File: src/rtl/quiz_pkg.sv
// Shared types for the quiz round controller: FSM states, operator codes, display codes.
// Also holds the result and answer-judging helpers used by the controller.
package quiz_pkg;

    typedef enum logic [2:0] {
        ST_IDLE   = 3'd0,
        ST_GEN    = 3'd1,
        ST_SHOW_A = 3'd2,
        ST_SHOW_B = 3'd3,
        ST_ANSWER = 3'd4,
        ST_SHOW_R = 3'd5,
        ST_OVER   = 3'd6
    } state_t;

    typedef enum logic [1:0] {
        OP_ADD = 2'd0,
        OP_SUB = 2'd1,
        OP_MUL = 2'd2,
        OP_INV = 2'd3
    } op_t;

    typedef enum logic [1:0] {
        DISP_BLANK = 2'd0,
        DISP_A     = 2'd1,
        DISP_B     = 2'd2,
        DISP_RES   = 2'd3
    } disp_t;

    localparam logic [3:0] POINT_MAX = 4'd9;

    // Operands are stored as a >= b, so subtraction never wraps.
    function automatic logic [7:0] calc_result(input logic [3:0] a, input logic [3:0] b,
                                               input op_t op);
        logic [7:0] res;
        case (op)
            OP_ADD:  res = {4'd0, a} + {4'd0, b};
            OP_SUB:  res = {4'd0, a} - {4'd0, b};
            OP_MUL:  res = {4'd0, a} * {4'd0, b};
            default: res = 8'd0;
        endcase
        return res;
    endfunction

    // Right answer: exactly one rising button, and it matches a valid operator.
    function automatic logic is_right(input logic [3:0] rise, input op_t op);
        return (op != OP_INV) && (rise == (4'd1 << op));
    endfunction

endpackage

File: src/rtl/quiz_round_ctrl_if.sv
// Bundle of start, operand-generator handshake, answer buttons and display/score outputs.
// master = round controller, slave = environment (generator, buttons, display).
interface quiz_round_ctrl_if;
    import quiz_pkg::*;

    logic       start;
    logic       gen_req;
    logic       gen_ack;
    logic [3:0] gen_a;
    logic [3:0] gen_b;
    logic [1:0] gen_op;
    logic [3:0] switch;
    disp_t      disp_sel;
    logic [7:0] disp_val;
    op_t        operator;
    logic [3:0] point;
    logic       correct;
    logic       round_done;
    logic       game_over;

    modport master (
        input  start, gen_ack, gen_a, gen_b, gen_op, switch,
        output gen_req, disp_sel, disp_val, operator, point, correct, round_done, game_over
    );

    modport slave (
        output start, gen_ack, gen_a, gen_b, gen_op, switch,
        input  gen_req, disp_sel, disp_val, operator, point, correct, round_done, game_over
    );

endinterface

File: src/rtl/quiz_phase_timer.sv
// Loadable down-counter; done is high while the count is zero. Load takes effect next cycle.
// No backpressure: counts down every cycle and holds at zero.
module quiz_phase_timer #(
    parameter int unsigned WIDTH = 7
) (
    input  logic             clk,
    input  logic             reset,
    input  logic             load,
    input  logic [WIDTH-1:0] load_val,
    output logic             done
);

    logic [WIDTH-1:0] count;

    always_ff @(posedge clk or posedge reset) begin
        if (reset) begin
            count <= '0;
        end else if (load) begin
            count <= load_val;
        end else if (count != '0) begin
            count <= count - WIDTH'(1);
        end
    end

    assign done = (count == '0);

endmodule

File: src/rtl/quiz_round_ctrl.sv
// Arithmetic quiz round sequencer: fetch operands, show A/B, collect answer, show result, score.
// Outputs registered (one cycle after the deciding edge); generator stalls GEN via gen_ack.
module quiz_round_ctrl
    import quiz_pkg::*;
#(
    parameter int unsigned PHASE_TICKS  = 8,
    parameter int unsigned ANSWER_TICKS = 64,
    parameter int unsigned ROUNDS       = 9
) (
    input  logic               clk,
    input  logic               reset,
    quiz_round_ctrl_if.master  bus
);

    localparam int unsigned MAX_TICKS = (PHASE_TICKS > ANSWER_TICKS) ? PHASE_TICKS : ANSWER_TICKS;
    localparam int unsigned TW        = $clog2(MAX_TICKS + 1);
    localparam logic [TW-1:0] PHASE_LOAD  = TW'(PHASE_TICKS - 1);
    localparam logic [TW-1:0] ANSWER_LOAD = TW'(ANSWER_TICKS - 1);
    localparam logic [3:0]    LAST_ROUND  = 4'(ROUNDS - 1);

    state_t     state;
    logic [3:0] a_q;
    logic [3:0] b_q;
    op_t        op_q;
    logic [3:0] switch_prev;
    logic [3:0] round_cnt;
    logic [3:0] point_q;
    logic       gen_req_q;
    disp_t      disp_sel_q;
    logic [7:0] disp_val_q;
    logic       correct_q;
    logic       round_done_q;
    logic       game_over_q;

    logic [3:0]    rise;
    logic [3:0]    hi;
    logic [3:0]    lo;
    logic          gen_take;
    logic          answer_end;
    logic          tmr_load;
    logic [TW-1:0] tmr_val;
    logic          tmr_done;

    // switch_prev tracks the buttons continuously, so a button already held on ANSWER entry shows no rise.
    assign rise       = bus.switch & ~switch_prev;
    assign hi         = (bus.gen_a >= bus.gen_b) ? bus.gen_a : bus.gen_b;
    assign lo         = (bus.gen_a >= bus.gen_b) ? bus.gen_b : bus.gen_a;
    assign gen_take   = (state == ST_GEN) && gen_req_q && bus.gen_ack;
    assign answer_end = (state == ST_ANSWER) && ((rise != 4'd0) || tmr_done);

    always_comb begin
        tmr_load = 1'b0;
        tmr_val  = PHASE_LOAD;
        case (state)
            ST_GEN:    tmr_load = gen_take;
            ST_SHOW_A: tmr_load = tmr_done;
            ST_SHOW_B: begin
                tmr_load = tmr_done;
                tmr_val  = ANSWER_LOAD;
            end
            ST_ANSWER: tmr_load = answer_end;
            default:   tmr_load = 1'b0;
        endcase
    end

    quiz_phase_timer #(.WIDTH(TW)) u_timer (
        .clk      (clk),
        .reset    (reset),
        .load     (tmr_load),
        .load_val (tmr_val),
        .done     (tmr_done)
    );

    always_ff @(posedge clk or posedge reset) begin
        if (reset) begin
            state        <= ST_IDLE;
            a_q          <= 4'd0;
            b_q          <= 4'd0;
            op_q         <= OP_ADD;
            switch_prev  <= 4'd0;
            round_cnt    <= 4'd0;
            point_q      <= 4'd0;
            gen_req_q    <= 1'b0;
            disp_sel_q   <= DISP_BLANK;
            disp_val_q   <= 8'd0;
            correct_q    <= 1'b0;
            round_done_q <= 1'b0;
            game_over_q  <= 1'b0;
        end else begin
            switch_prev  <= bus.switch;
            correct_q    <= 1'b0;
            round_done_q <= 1'b0;
            case (state)
                ST_IDLE, ST_OVER: begin
                    if (bus.start) begin
                        state       <= ST_GEN;
                        gen_req_q   <= 1'b1;
                        point_q     <= 4'd0;
                        round_cnt   <= 4'd0;
                        game_over_q <= 1'b0;
                    end
                end
                ST_GEN: begin
                    if (gen_take) begin
                        state      <= ST_SHOW_A;
                        gen_req_q  <= 1'b0;
                        a_q        <= hi;
                        b_q        <= lo;
                        op_q       <= op_t'(bus.gen_op);
                        disp_sel_q <= DISP_A;
                        disp_val_q <= {4'd0, hi};
                    end
                end
                ST_SHOW_A: begin
                    if (tmr_done) begin
                        state      <= ST_SHOW_B;
                        disp_sel_q <= DISP_B;
                        disp_val_q <= {4'd0, b_q};
                    end
                end
                ST_SHOW_B: begin
                    if (tmr_done) begin
                        state      <= ST_ANSWER;
                        disp_sel_q <= DISP_BLANK;
                        disp_val_q <= 8'd0;
                    end
                end
                ST_ANSWER: begin
                    // A rise in the final answer cycle is judged like any other; timeout only covers "no rise".
                    if (answer_end) begin
                        state      <= ST_SHOW_R;
                        disp_sel_q <= DISP_RES;
                        disp_val_q <= calc_result(a_q, b_q, op_q);
                        if (is_right(rise, op_q)) begin
                            correct_q <= 1'b1;
                            if (point_q != POINT_MAX) begin
                                point_q <= point_q + 4'd1;
                            end
                        end
                    end
                end
                ST_SHOW_R: begin
                    if (tmr_done) begin
                        round_done_q <= 1'b1;
                        round_cnt    <= round_cnt + 4'd1;
                        disp_sel_q   <= DISP_BLANK;
                        disp_val_q   <= 8'd0;
                        if (round_cnt == LAST_ROUND) begin
                            state       <= ST_OVER;
                            game_over_q <= 1'b1;
                        end else begin
                            state     <= ST_GEN;
                            gen_req_q <= 1'b1;
                        end
                    end
                end
                default: state <= ST_IDLE;
            endcase
        end
    end

    assign bus.gen_req    = gen_req_q;
    assign bus.disp_sel   = disp_sel_q;
    assign bus.disp_val   = disp_val_q;
    assign bus.operator   = op_q;
    assign bus.point      = point_q;
    assign bus.correct    = correct_q;
    assign bus.round_done = round_done_q;
    assign bus.game_over  = game_over_q;

endmodule

File: src/flat_wrapper.sv
// flat-port wrapper written by rule: the top's interface ports become plain ports
module quiz_round_ctrl_flat import quiz_pkg::*;
#(
    parameter int unsigned PHASE_TICKS  = 8,
    parameter int unsigned ANSWER_TICKS = 64,
    parameter int unsigned ROUNDS       = 9
)
  (clk, reset, bus_start, bus_gen_ack, bus_gen_a, bus_gen_b, bus_gen_op, bus_switch, bus_gen_req, bus_disp_sel, bus_disp_val, bus_operator, bus_point, bus_correct, bus_round_done, bus_game_over);
  quiz_round_ctrl_if bus_i ();
  input  logic clk;
  input  logic reset;
  input wire logic [$bits(bus_i.start)-1:0] bus_start;
  input wire logic [$bits(bus_i.gen_ack)-1:0] bus_gen_ack;
  input wire logic [$bits(bus_i.gen_a)-1:0] bus_gen_a;
  input wire logic [$bits(bus_i.gen_b)-1:0] bus_gen_b;
  input wire logic [$bits(bus_i.gen_op)-1:0] bus_gen_op;
  input wire logic [$bits(bus_i.switch)-1:0] bus_switch;
  output wire logic [$bits(bus_i.gen_req)-1:0] bus_gen_req;
  output wire logic [$bits(bus_i.disp_sel)-1:0] bus_disp_sel;
  output wire logic [$bits(bus_i.disp_val)-1:0] bus_disp_val;
  output wire logic [$bits(bus_i.operator)-1:0] bus_operator;
  output wire logic [$bits(bus_i.point)-1:0] bus_point;
  output wire logic [$bits(bus_i.correct)-1:0] bus_correct;
  output wire logic [$bits(bus_i.round_done)-1:0] bus_round_done;
  output wire logic [$bits(bus_i.game_over)-1:0] bus_game_over;
  assign bus_i.start = bus_start;
  assign bus_i.gen_ack = bus_gen_ack;
  assign bus_i.gen_a = bus_gen_a;
  assign bus_i.gen_b = bus_gen_b;
  assign bus_i.gen_op = bus_gen_op;
  assign bus_i.switch = bus_switch;
  assign bus_gen_req = bus_i.gen_req;
  assign bus_disp_sel = bus_i.disp_sel;
  assign bus_disp_val = bus_i.disp_val;
  assign bus_operator = bus_i.operator;
  assign bus_point = bus_i.point;
  assign bus_correct = bus_i.correct;
  assign bus_round_done = bus_i.round_done;
  assign bus_game_over = bus_i.game_over;
  quiz_round_ctrl #(.PHASE_TICKS(PHASE_TICKS), .ANSWER_TICKS(ANSWER_TICKS), .ROUNDS(ROUNDS)) u_core (.clk(clk), .reset(reset), .bus(bus_i));
endmodule
File: config.mk
export PLATFORM = ihp-sg13g2
export DESIGN_NAME = quiz_round_ctrl_flat
export DESIGN_NICKNAME = d
export VERILOG_FILES = /design/src/rtl/quiz_pkg.sv /design/src/rtl/quiz_round_ctrl_if.sv /design/src/rtl/quiz_phase_timer.sv /design/src/rtl/quiz_round_ctrl.sv /design/src/flat_wrapper.sv
export SDC_FILE = /design/constraint.sdc
export NUM_CORES = 1
export LEC_CHECK = 0
export BUFFER_PORTS_ARGS = -buffer_cell sg13g2_buf_2
export CAP_MARGIN = 20
export CORE_ASPECT_RATIO = 1.2
export CORE_MARGIN = 30
export CORE_UTILIZATION = 38
export CTS_CLUSTER_SIZE = 8
export DETAILED_ROUTE_END_ITERATION = 12
export PLACE_DENSITY_LB_ADDON = 0.25
export SYNTH_ARGS = -nofsm -noshare
export SYNTH_HDL_FRONTEND = slang
export SYNTH_SLANG_ARGS = --single-unit
export TNS_END_PERCENT = 50
File: constraint.sdc
create_clock -name clk -period 1.6 [get_ports clk]
set_input_delay 0.16 -clock clk [delete_from_list [all_inputs] [get_ports clk]]
set_output_delay 0.16 -clock clk [all_outputs]
set_load 0.03 [all_outputs]
# After elaboration in Yosys (flattened, before gate mapping)
# Index checks and enable logic that the tools add are counted.
# word_totals
ff_bits	46
in_bits	18
output_inout_bits	20
elab_cells	118
# op_classes
n_addsub	5
multipliers	1
magnitude_cmp	1
eq_ne	23
shift	1
muxes	46
bitwise_logic	2
n_reduce_logical	25
# op_table
cell	n
8-bit 2-to-1 mux	4
8-bit one-hot mux with 4 select lines	1
4-bit 2-to-1 mux	7
8-bit one-hot mux with 3 select lines	1
3-bit 2-to-1 mux	7
3-bit one-hot mux with 6 select lines	1
4-bit one-hot mux with 2 select lines	2
5-bit AND reduction	3
7-bit 2-to-1 mux	2
2-bit by 1-bit != test with 1-bit output (second input constant)	7
1-bit 2-to-1 mux	12
2-bit != test (second input constant)	5
3-bit equality test (second input constant)	3
4-bit by 1-bit adder with 4-bit output (second input constant)	2
4-bit by 4-bit multiplier with 8-bit output	1
2-bit 2-to-1 mux	4
2-bit one-hot mux with 4 select lines	1
4-bit nonzero test	2
7-bit logical NOT	1
7-bit nonzero test	1
7-bit by 1-bit subtractor with 7-bit output (second input constant)	1
3-bit by 2-bit equality test with 1-bit output (second input constant)	2
6-bit 2-to-1 mux	1
1-bit one-hot mux with 3 select lines	2
24 further kinds	31

# Depth between registers and ports, before layout
# Gate-level depths: netlist of run 1.
# logic_depth
depth_word	7
mapped_depth	10
depth_no_buf	7

# Cells and area by module
# Synthesis of run 1 repeated with hierarchy kept, for this count alone.
# hier_totals
cells_unflattened	444
hier_area_um2	6355.5
# by_module_without_submodules
mod	n_inst	cells_per_inst	area_per_inst_um2	seq_area_each_um2
quiz_round_ctrl	1	407	5696.8	1910.6
quiz_phase_timer	1	37	658.6	342.9

# Worst setup path before layout of run 1
# No wires, ideal clock.
# synth_timing
path_type	register to register
start	register u_core.b_q[1]
end	register u_core.disp_val_q[5] (netlist: u_core.bus.disp_val[5])
setup_time_ns	0.119
arrival_ns	1.218
t_required_ns	1.481
slack_ns	0.263
stages_incl_launch_ff	11
path_buffers	3
synth_period_minus_slack_ns	1.337
path_cell_list	dfrbpq_1 > buf_16 > and2_2 > buf_8 > xnor2_1 > a221oi_1 > a21o_1 > buf_8 > a221oi_1 > o21ai_1 > a21o_1
# synth_between
elab_chain_len	4
elab_cells_between_ends	5
classes_between	add/sub (1); mul (1); mux (3)
# synth_rtl
element	line_no	source
from (decl)	quiz_round_ctrl.sv:23	logic [3:0] b_q;
from (signal assigned)	quiz_round_ctrl.sv:108	b_q <= lo;
4-bit by 4-bit multiplier with 8-bit output or 4-bit by 4-bit subtractor with 5-bit output (tied branches)	quiz_pkg.sv:38, quiz_pkg.sv:37	
8-bit one-hot mux with 3 select lines *	quiz_pkg.sv:35	case (op)
8-bit 2-to-1 mux *	quiz_round_ctrl.sv:130	if (answer_end) begin
8-bit one-hot mux with 4 select lines *	quiz_round_ctrl.sv:93	case (state)
to (signal assigned)	quiz_round_ctrl.sv:111	disp_val_q <= {4'd0, hi};
to (signal assigned)	quiz_round_ctrl.sv:118	disp_val_q <= {4'd0, b_q};
to (signal assigned)	quiz_round_ctrl.sv:133	disp_val_q <= calc_result(a_q, b_q, op_q);
to (decl)	quiz_round_ctrl.sv:30	logic [7:0] disp_val_q;
# Mark *: on every way between the ends. The rest lies on a longest branch, timed or not. The select of a mux whose other input is x is not followed.
# A chain may end at the register's enable or synchronous reset.

# Worst setup path in the final report of run 1
# layout_timing
start	register u_core.a_q[1]
end	register u_core.disp_val_q[5] (netlist: u_core.bus.disp_val[5])
# layout_between
elab_chain_len	4
elab_cells_between_ends	5
classes_between	add/sub (1); mul (1); mux (3)
# layout_rtl
element	line_no	source
from (decl)	quiz_round_ctrl.sv:22	logic [3:0] a_q;
from (signal assigned)	quiz_round_ctrl.sv:107	a_q <= hi;
4-bit by 4-bit multiplier with 8-bit output or 4-bit by 4-bit subtractor with 5-bit output (tied branches)	quiz_pkg.sv:38, quiz_pkg.sv:37	
8-bit one-hot mux with 3 select lines *	quiz_pkg.sv:35	
8-bit 2-to-1 mux *	quiz_round_ctrl.sv:130	
8-bit one-hot mux with 4 select lines *	quiz_round_ctrl.sv:93	
# Marks and branches as above.

==> flow_summary.ini, run 1 <==
[synth]
yosys_register_bits = 46
synthTopCellsByCount = o21ai_1, dfrbpq_1, nor2_1
synthCells = 457
yosysUniqueCellTypes = 37
most_frequently_used_cell_type_in_the_post_synthesis_netlist = o21ai_1
cell_types_with_the_largest_area_share_after_synthesis = dfrbpq_1, o21ai_1, nor2_1
synthesis.yosys.warnings = 1
sequential_cell_area_fraction_in_the_yosys_report_pct = 35.42
post_synth.cell_area_avg_um2 = 13.92
yosys.area.top_type_share_pct = 35.42
yosys.area.top_type = dfrbpq_1
postSynth.topFlopCell = dfrbpq_1
synthesis.nets = 475
mappedNetlistArea_um2 = 6363

[layout]
design.final.nets = 551
flow.area_growth_from_synthesis_pct = 9.524
final_layout_size_suffix_gt1_share_pct = 13.70
fin_cells = 533
insertedDiodeCount = 0

[placed_design]
place_congestion = 0.4937
post-dp-hpwl_mm = 11.20
post-place-cells = 519
placement.setup.worst_slack_ns = 0.06170
placement.io_buffers = 37

[sta]
timing_max_transition_violations_final = 0
fanout_violations = 0
timing.max_slew.rel_slack_pct = 89.51
fmax_ghz = 0.6585
setup_repair_after_global_routing_missed_its_margin = no
timing.final.setup_violations = 0
total_count_of_hold_check_failures_in_the_final_report = 0
skew_ns = 0.004027
tightest_slew_ns = 0.2630
fin_ws_ns = 0.08131
final.hold.worst_slack_ns = 0.08049
period_minus_ws_final_ns = 1.519
final.setup.tns_ns = 0
min_period_over_period_pct = 94.92

[power]
power.density_cell_area_nw_per_um2 = 817.9
max-vdd-ir-drop_v = 0.008510
power.leakage_uw = 0.6169

[worst_setup_path]
crit_fanout = 7
criticalPathCategory = reg2reg
cp-end-kind = register
cp_data_arrival_time_ns = 1.58
cp.required_ns = 1.66
worstSetupStartpointType = register

[floorplan]
core_um2 = 16450
starting_density_of_the_core_pct = 38.69
num_ports = 38
rows = 37
tap_cells = 0
die_width_um = 178.1
die_ar_um2 = 35940
dieHeight_um = 201.8

[cts]
maximum_buffer_depth_of_the_clock_tree = 2
cts_root_buf = buf_8
clock_tree.htree_level_count = 3
tritoncts = done
cts_buffers = 9
clock_sinks = 46
post_cts_hold_buffer_count = 0
worstSkewPairLatency_ns = 0.18
clk_transition_reported_paths_ns = 0.03

[drt]
wl_per_cell_um = 25.90
drc_errors = 0
drt-initial-drc-count = 177
vias = 3400
antenna_violating_nets_post_route = 0
drt-total-wl_mm = 13.81
via_per_inst = 6.379
drt_first_pass_iters = 4

[worst_hold_path]
hold_path_class = in2reg

[global_routing]
gr-usage-all-layers_pct = 5.132
overflow = 0
largest_net_degree_at_the_start_of_global_routing = 9
number_of_global_route_vias_before_repair = 3322
antenna_found_initial = 0
wire_length_of_the_first_global_routing_pass_mm = 21.64

[flow_run]
max_cap_viol_count = 0

[status]
status = complete, no violations
-- flip-flops by register name, indices dropped and copies added (netlist names) --
name,count
u_core.a_q,4
u_core.b_q,4
u_core.bus.correct,1
u_core.bus.disp_sel,2
u_core.bus.disp_val,8
u_core.bus.game_over,1
u_core.bus.gen_req,1
u_core.bus.operator,2
u_core.bus.point,4
u_core.bus.round_done,1
u_core.round_cnt,4
u_core.state,3
u_core.switch_prev,4
u_core.u_timer.count,7
-- report_power, final --
group	internal, uW	total, uW	switching [uW]
Combinational	1110	2740	1620
Clock	417	700	283
Sequential	2020	2260	242
Total	3550	5700	2150
-- cells in the final DEF, fill, tap and decap left out, types with 9 or more instances in the layout --
| cell type | count |
|---|---|
| a21oi_1 | 32 |
| a221oi_1 | 16 |
| a22oi_1 | 15 |
| and2_1 | 12 |
| buf_1 | 54 |
| buf_2 | 45 |
| buf_8 | 9 |
| dfrbpq_1 | 44 |
| inv_1 | 28 |
| mux2_1 | 10 |
| nand2_1 | 39 |
| nand2b_1 | 22 |
| nand3_1 | 14 |
| nor2_1 | 42 |
| nor2b_1 | 15 |
| nor3_1 | 9 |
| o21ai_1 | 52 |
| xnor2_1 | 12 |
| xor2_1 | 11 |
-- routing by layer --
metal | vias to the layer above | GRT usage [%] | routed length (um)
Metal5 | - | 0 | 0
Metal2 | 1558 | 13.17 | 7290
Metal1 | 1765 | - | -
Metal4 | 0 | 0 | 652
Metal3 | 77 | 7.857 | 5863
-- worst max-delay path, stage by stage (launching register included) --
cell and delay [ns]:
dfrbpq_1 0.25, buf_2 0.14, and2_2 0.15, xnor2_1 0.19, a221oi_1 0.12, a21o_2 0.19, a221oi_1 0.15, o21ai_1 0.09
a21o_1 0.12
-- what timing repair did --
item,CTS,global route
setup buffers,0,3
gates resized for setup,0,6
endpoints found under the setup margin,0,5
-- logic make-up (layout without fill, tap and decap cells) --
| group | count (synthesis) | count (layout) | synth area share, % |
|---|---|---|---|
| and+or+nand+nor | 191 | 191 | 26.95 |
| AOI/OAI and AO/OA | 124 | 124 | 20.04 |
| buffers and inverters | 63 | 139 | 9.496 |
| DFF | 46 | 46 | 35.42 |
| xor gates and xnor gates | 23 | 23 | 5.247 |
| muxes | 10 | 10 | 2.852 |
-- metrics by stage --
stage               util [%]  total power (uW)  cell area, um^2
global route           42.37              6080             6969
floorplan                  -              4430             6363
finish                 42.37              5700             6969
global placement       40.76              4928             6704
detailed placement     40.76              4967             6704
CTS                    42.12              5688             6927
-- worst paths after layout --
check | slack (ns) | endpoint | from | cells after the start
hold / removal | 0.08 | u_core.switch_prev[3] | bus_switch[3] | 1
min in group asynchronous | 0.28 | u_core.bus.game_over | reset | 2
setup reg to reg | 0.08 | u_core.bus.disp_val[5] | u_core.a_q[1] | 8
max in group asynchronous | 0.87 | u_core.bus.point[2] | reset | 4
setup / recovery | 0.08 | u_core.bus.disp_val[5] | u_core.a_q[1] | 8
hold reg to reg | 0.29 | u_core.bus.disp_val[1] | u_core.bus.disp_val[1] | 2
-- final cells by class --
class	count	area [um^2]
clock inverter	2	10.89
clock buffer	9	212.3
inverter	27	148.8
multi-input combinational	348	3511
timing repair buffer	101	829.2
sequential	46	2257
fill	1059	9478
Note: power is estimated with default switching activity, not from simulation.
==> run 2, diff against run 1 <==
--- a/config.mk
+++ b/config.mk
@@ -5,14 +5,15 @@
 export SDC_FILE = /design/constraint.sdc
 export NUM_CORES = 1
 export LEC_CHECK = 0
-export BUFFER_PORTS_ARGS = -buffer_cell sg13g2_buf_2
+export BUFFER_PORTS_ARGS = -buffer_cell sg13g2_buf_4
 export CAP_MARGIN = 20
 export CORE_ASPECT_RATIO = 1.2
 export CORE_MARGIN = 30
 export CORE_UTILIZATION = 38
-export CTS_CLUSTER_SIZE = 8
+export CTS_CLUSTER_SIZE = 4
 export DETAILED_ROUTE_END_ITERATION = 12
 export PLACE_DENSITY_LB_ADDON = 0.25
+export REMOVE_ABC_BUFFERS = 1
 export SYNTH_ARGS = -nofsm -noshare
 export SYNTH_HDL_FRONTEND = slang
 export SYNTH_SLANG_ARGS = --single-unit
==> flow_summary.ini, run 2 (same netlist as run 1, synthesis figures left out) <==
[layout]
number_of_flip_flops_in_the_largest_register = 8
design.final.nets = 543
final_layout_size_suffix_gt1_share_pct = 13.71
layout.cells.most_common = o21ai_1
mostFrequentLayoutCells = o21ai_1, buf_1, dfrbpq_1
insertedDiodeCount = 0
filler_cell_count = 1083
flow.area_growth_from_synthesis_pct = 11.66

[worst_setup_path]
crit_fanout = 8
cp.required_ns = 1.66
critical_path.reg2reg.startpoint = u_core.b_q[2]
r2r.worst_path.cells = 9
worstSetupStartpointType = register
regToRegEndpoint = u_core.bus.disp_val[7]
worst-r2r-setup-slack_ns = 0.12
cp-end-kind = register
cp_data_arrival_time_ns = 1.54
criticalPathCategory = reg2reg

[global_routing]
antenna_found_initial = 0
largest_net_degree_at_the_start_of_global_routing = 9
overflow = 0
wire_length_of_the_first_global_routing_pass_mm = 21.33
gr-usage-all-layers_pct = 5.121
number_of_global_route_vias_before_repair = 3287

[cts]
cts_buffers = 9
clock_tree.htree_level_count = 3
maximum_buffer_depth_of_the_clock_tree = 2
clock_sinks = 46
clk_transition_reported_paths_ns = 0.03
worstSkewPairLatency_ns = 0.18
tritoncts = done
cts_root_buf = buf_8

[sta]
timing_max_transition_violations_final = 0
min_period_over_period_pct = 92.69
setup_repair_after_global_routing_missed_its_margin = no
timing.max_slew.rel_slack_pct = 87.47
fanout_violations = 0
total_count_of_hold_check_failures_in_the_final_report = 0
skew_ns = 0.003914
final.hold.worst_slack_ns = 0.07584
fmax_ghz = 0.6743
period_minus_ws_final_ns = 1.483
timing.final.setup_violations = 0
tightest_slew_ns = 0.3141
fin_ws_ns = 0.1170

[flow_run]
max_cap_viol_count = 0

[placed_design]
place_congestion = 0.4680
post-dp-hpwl_mm = 11.11
placement.io_buffers = 37
placement.setup.worst_slack_ns = 0.06476

[power]
p_sw_share_pct = 37.29
max-vdd-ir-drop_v = 0.007864
internal_power_uw = 3594
clockPowerShare_pct = 12.4
power.switching_uw = 2137
comb_power_share_pct = 48.0
seq_power_share_pct = 39.6
power.leakage_uw = 0.6081
power.density_cell_area_nw_per_um2 = 806.6

[floorplan]
core_um2 = 16450
tap_cells = 0
die_ar_um2 = 35940
die_width_um = 178.1
dieHeight_um = 201.8
starting_density_of_the_core_pct = 38.69
num_ports = 38
rows = 37

[drt]
drt-metal2-wl_mm = 7.629
detailroute.wirelength.metal4_um = 482
drc_errors = 0
via_per_inst = 6.522
vias = 3424
drt_first_pass_iters = 4
highest-signal-layer = Metal4
wl_per_cell_um = 25.68
antenna_violating_nets_post_route = 0
metal3WireLength_mm = 5.369
drt-total-wl_mm = 13.48
drt-initial-drc-count = 235

[worst_hold_path]
hold_path_class = in2reg
holdPathStages = 1
holdPathEnd = u_core.switch_prev[3]
hold_path_startpoint = bus_switch[3]

[status]
status = complete, no violations
run 2: changes by cell type in the layout (fill, tap and decap cells not counted), sizes merged:
cell and delta:
buf -8
run 2: power by group through the flow:
stage / Clock [uW] / Sequential [uW] / Combinational [uW]
finish: 711 / 2270 / 2750
global route: 762 / 2300 / 3040
CTS: 726 / 2260 / 2720
detailed placement: 0 / 2280 / 2700
global placement: 0 / 2270 / 2670
floorplan: 0 / 2470 / 1600
run 2: repair_timing:
item                       CTS  global route
setup buffers                0             3
hold buffers                 0             0
setup endpoints to repair    0             5
gates resized for setup      0             6
run 2: layout make-up:
class	count	area (um^2)	area share, %
multi-input combinational	348	3509	49.39
clock buffer	9	212.3	2.988
timing repair buffer	93	968.9	13.64
inverter	27	148.8	2.094
clock inverter	2	10.89	0.1532
sequential	46	2255	31.74
run 2: worst max path at each step:
stage | startpoint | slack (ns) | to
detailed placement | u_core.b_q[2] | 0.06 | u_core.bus.disp_val[7]
global route | u_core.a_q[1] | 0.005 | u_core.bus.disp_val[6]
global placement | bus_switch[1] | 0.08 | u_core.bus.disp_val[3]
floorplan | u_core.state[0] | -0.03 | u_core.bus.disp_val[5]
CTS | u_core.b_q[1] | 0.07 | u_core.bus.disp_val[5]
finish | u_core.b_q[2] | 0.12 | u_core.bus.disp_val[7]
run 2: per-stage QoR:
| stage | std cells | setup TNS [ns] | power, uW | cell area, um^2 | utilization [%] |
|---|---|---|---|---|---|
| 2_1_floorplan | 421 | -0.06098 | 4073 | 5908 | - |
| 3_3_place_gp | 511 | 0 | 4941 | 6838 | 41.58 |
| 3_5_place_dp | 511 | 0 | 4979 | 6838 | 41.58 |
| 4_1_cts | 522 | 0 | 5711 | 7062 | 42.93 |
| 5_1_grt | 525 | 0 | 6108 | 7105 | 43.20 |
| 6_report | 525 | 0 | 5731 | 7105 | 43.20 |
run 2: layer usage:
layer | up-vias | GRT usage [%]
Metal1 | 1755 | -
Metal2 | 1578 | 13.98
Metal3 | 91 | 7.164
Metal4 | 0 | 0
Metal5 | - | 0
run 2: critical path: stages (launching register included):
cell and delay, ns:
dfrbpq_1 0.25, buf_2 0.16, buf_1 0.11, nand4_1 0.17
nand2_1 0.08, and2_1 0.14, mux2_1 0.13, o21ai_1 0.07
a221oi_1 0.16, o21ai_1 0.09
==> run 3, diff against run 2 <==
--- a/config.mk
+++ b/config.mk
@@ -5,7 +5,7 @@
 export SDC_FILE = /design/constraint.sdc
 export NUM_CORES = 1
 export LEC_CHECK = 0
-export BUFFER_PORTS_ARGS = -buffer_cell sg13g2_buf_4
+export BUFFER_PORTS_ARGS = -buffer_cell sg13g2_buf_2
 export CAP_MARGIN = 20
 export CORE_ASPECT_RATIO = 1.2
 export CORE_MARGIN = 30
@@ -14,6 +14,7 @@
 export DETAILED_ROUTE_END_ITERATION = 12
 export PLACE_DENSITY_LB_ADDON = 0.25
 export REMOVE_ABC_BUFFERS = 1
+export SLEW_MARGIN = 5
 export SYNTH_ARGS = -nofsm -noshare
 export SYNTH_HDL_FRONTEND = slang
 export SYNTH_SLANG_ARGS = --single-unit
==> flow_summary.ini, run 3 (same netlist as run 1, synthesis figures left out) <==
[layout]
final_core_utilization_pct = 42.20
filler_cell_count = 1061
final_layout_size_suffix_gt1_share_pct = 12.81
mostFrequentLayoutCells = buf_1, o21ai_1, dfrbpq_1
fin_cells = 531
insertedDiodeCount = 0
design.final.nets = 549
flow.area_growth_from_synthesis_pct = 9.068
layout.cells.most_common = buf_1
number_of_flip_flops_in_the_largest_register = 8

[worst_setup_path]
worstSetupStartpointType = register
r2r.worst_path.cells = 8
critical_path.reg2reg.startpoint = u_core.u_timer.count[0]
criticalPathCategory = reg2reg
crit_path_max_incr_delay_ns = 0.25
critical_path.slowest_cell = nor2_1
cp-end-kind = register
cp_data_arrival_time_ns = 1.54
regToRegEndpoint = u_core.bus.disp_val[3]
worstPathCellList = nor3_2 > nand3b_1 > nor2_1 > nor3_2 > buf_1 > a21oi_1 > a21oi_1 > o21ai_1
crit_fanout = 7
cp.required_ns = 1.65
worst-r2r-setup-slack_ns = 0.11
critical-path-top-delay-family = simple AND/OR/NAND/NOR gates
crit_path_buffers_inverters = 1

[worst_hold_path]
holdPathEnd = u_core.switch_prev[3]
hold_path_startpoint = bus_switch[3]
holdPathStages = 1
hold_path_class = in2reg

[drt]
wl_per_cell_um = 25.64
drc_errors = 0
drt-total-wl_mm = 13.61
drt-initial-drc-count = 213
vias = 3406
via_per_inst = 6.414
antenna_violating_nets_post_route = 0
drt_first_pass_iters = 4

[global_routing]
gr-usage-all-layers_pct = 5.154
antenna_found_initial = 0
overflow = 0
wire_length_of_the_first_global_routing_pass_mm = 21.69
number_of_global_route_vias_before_repair = 3438
largest_net_degree_at_the_start_of_global_routing = 9

[power]
power.density_cell_area_nw_per_um2 = 816.1
max-vdd-ir-drop_v = 0.01264
power.leakage_uw = 0.6183

[placed_design]
place_congestion = 0.4800
placement.setup.worst_slack_ns = 0.005437
post-dp-hpwl_mm = 11.06
post-place-cells = 517
placement.io_buffers = 37

[sta]
tightest_slew_ns = 0.2443
timing.max_slew.rel_slack_pct = 90.26
timing_max_transition_violations_final = 0
fmax_ghz = 0.6718
fin_ws_ns = 0.1116
final.setup.tns_ns = 0
setup_repair_after_global_routing_missed_its_margin = no
skew_ns = 0.006211
period_minus_ws_final_ns = 1.488
total_count_of_hold_check_failures_in_the_final_report = 0
timing.final.setup_violations = 0
fanout_violations = 0
final.hold.worst_slack_ns = 0.07841
min_period_over_period_pct = 93.03

[status]
status = complete, no violations

[cts]
worstSkewPairLatency_ns = 0.18
maximum_buffer_depth_of_the_clock_tree = 2
tritoncts = done
clk_transition_reported_paths_ns = 0.03
clock_tree.htree_level_count = 3
post_cts_hold_buffer_count = 0
clock_sinks = 46
cts_buffers = 9
cts_root_buf = buf_8

[floorplan]
die_ar_um2 = 35940
starting_density_of_the_core_pct = 38.69
num_ports = 38
die_width_um = 178.1
tap_cells = 0
dieHeight_um = 201.8
rows = 37
core_um2 = 16450

[flow_run]
max_cap_viol_count = 0
-- run 3: cell count changes in the layout (fill, tap and decap cells not counted), sizes merged --
| cell | before | now |
|---|---|---|
| buf | 102 | 108 |
-- run 3: layout make-up --
type	instances	area, um^2	share of cell area [%]
clock inverter	2	10.89	0.1569
inverter	27	148.8	2.144
multi-input combinational	348	3509	50.56
sequential	46	2253	32.47
clock buffer	9	212.3	3.059
timing repair buffer	99	805.6	11.61
-- run 3: per-layer routing --
layer,GRT usage (%),wire (um),part of all wire [%]
Metal2,13.42,7552,55
Metal3,7.564,5498,40
Metal4,0.2056,562,4.1
Metal5,0,0,0
-- run 3: power by group --
group,switching [uW],internal (uW)
sequential,224,2010
combinational,1610,1100
clock,302,417
-- run 3: how the worst max path moves through the flow --
stage / slack [ns] / startpoint / to / depth (start not counted)
4_1_cts: 0.07 / u_core.switch_prev[1] / u_core.bus.disp_val[3] / 8
5_1_grt: 0.004 / u_core.u_timer.count[0] / u_core.bus.disp_val[3] / 8
3_5_place_dp: 0.005 / bus_switch[1] / u_core.bus.disp_val[3] / 9
6_report: 0.11 / u_core.u_timer.count[0] / u_core.bus.disp_val[3] / 8
2_1_floorplan: -0.03 / u_core.state[0] / u_core.bus.disp_val[5] / 5
3_3_place_gp: 0.008 / bus_switch[0] / u_core.bus.disp_val[3] / 9
-- run 3: repair_timing --
item	CTS	global route
endpoints found under the setup margin	0	5
setup buffers	0	3
resized for setup	0	1
-- run 3: through the flow --
stage	area [um^2]	power [uW]
6_report	6940	5664
5_1_grt	6940	6047
4_1_cts	6915	5669
3_5_place_dp	6692	4936
3_3_place_gp	6692	4906
2_1_floorplan	5908	4073
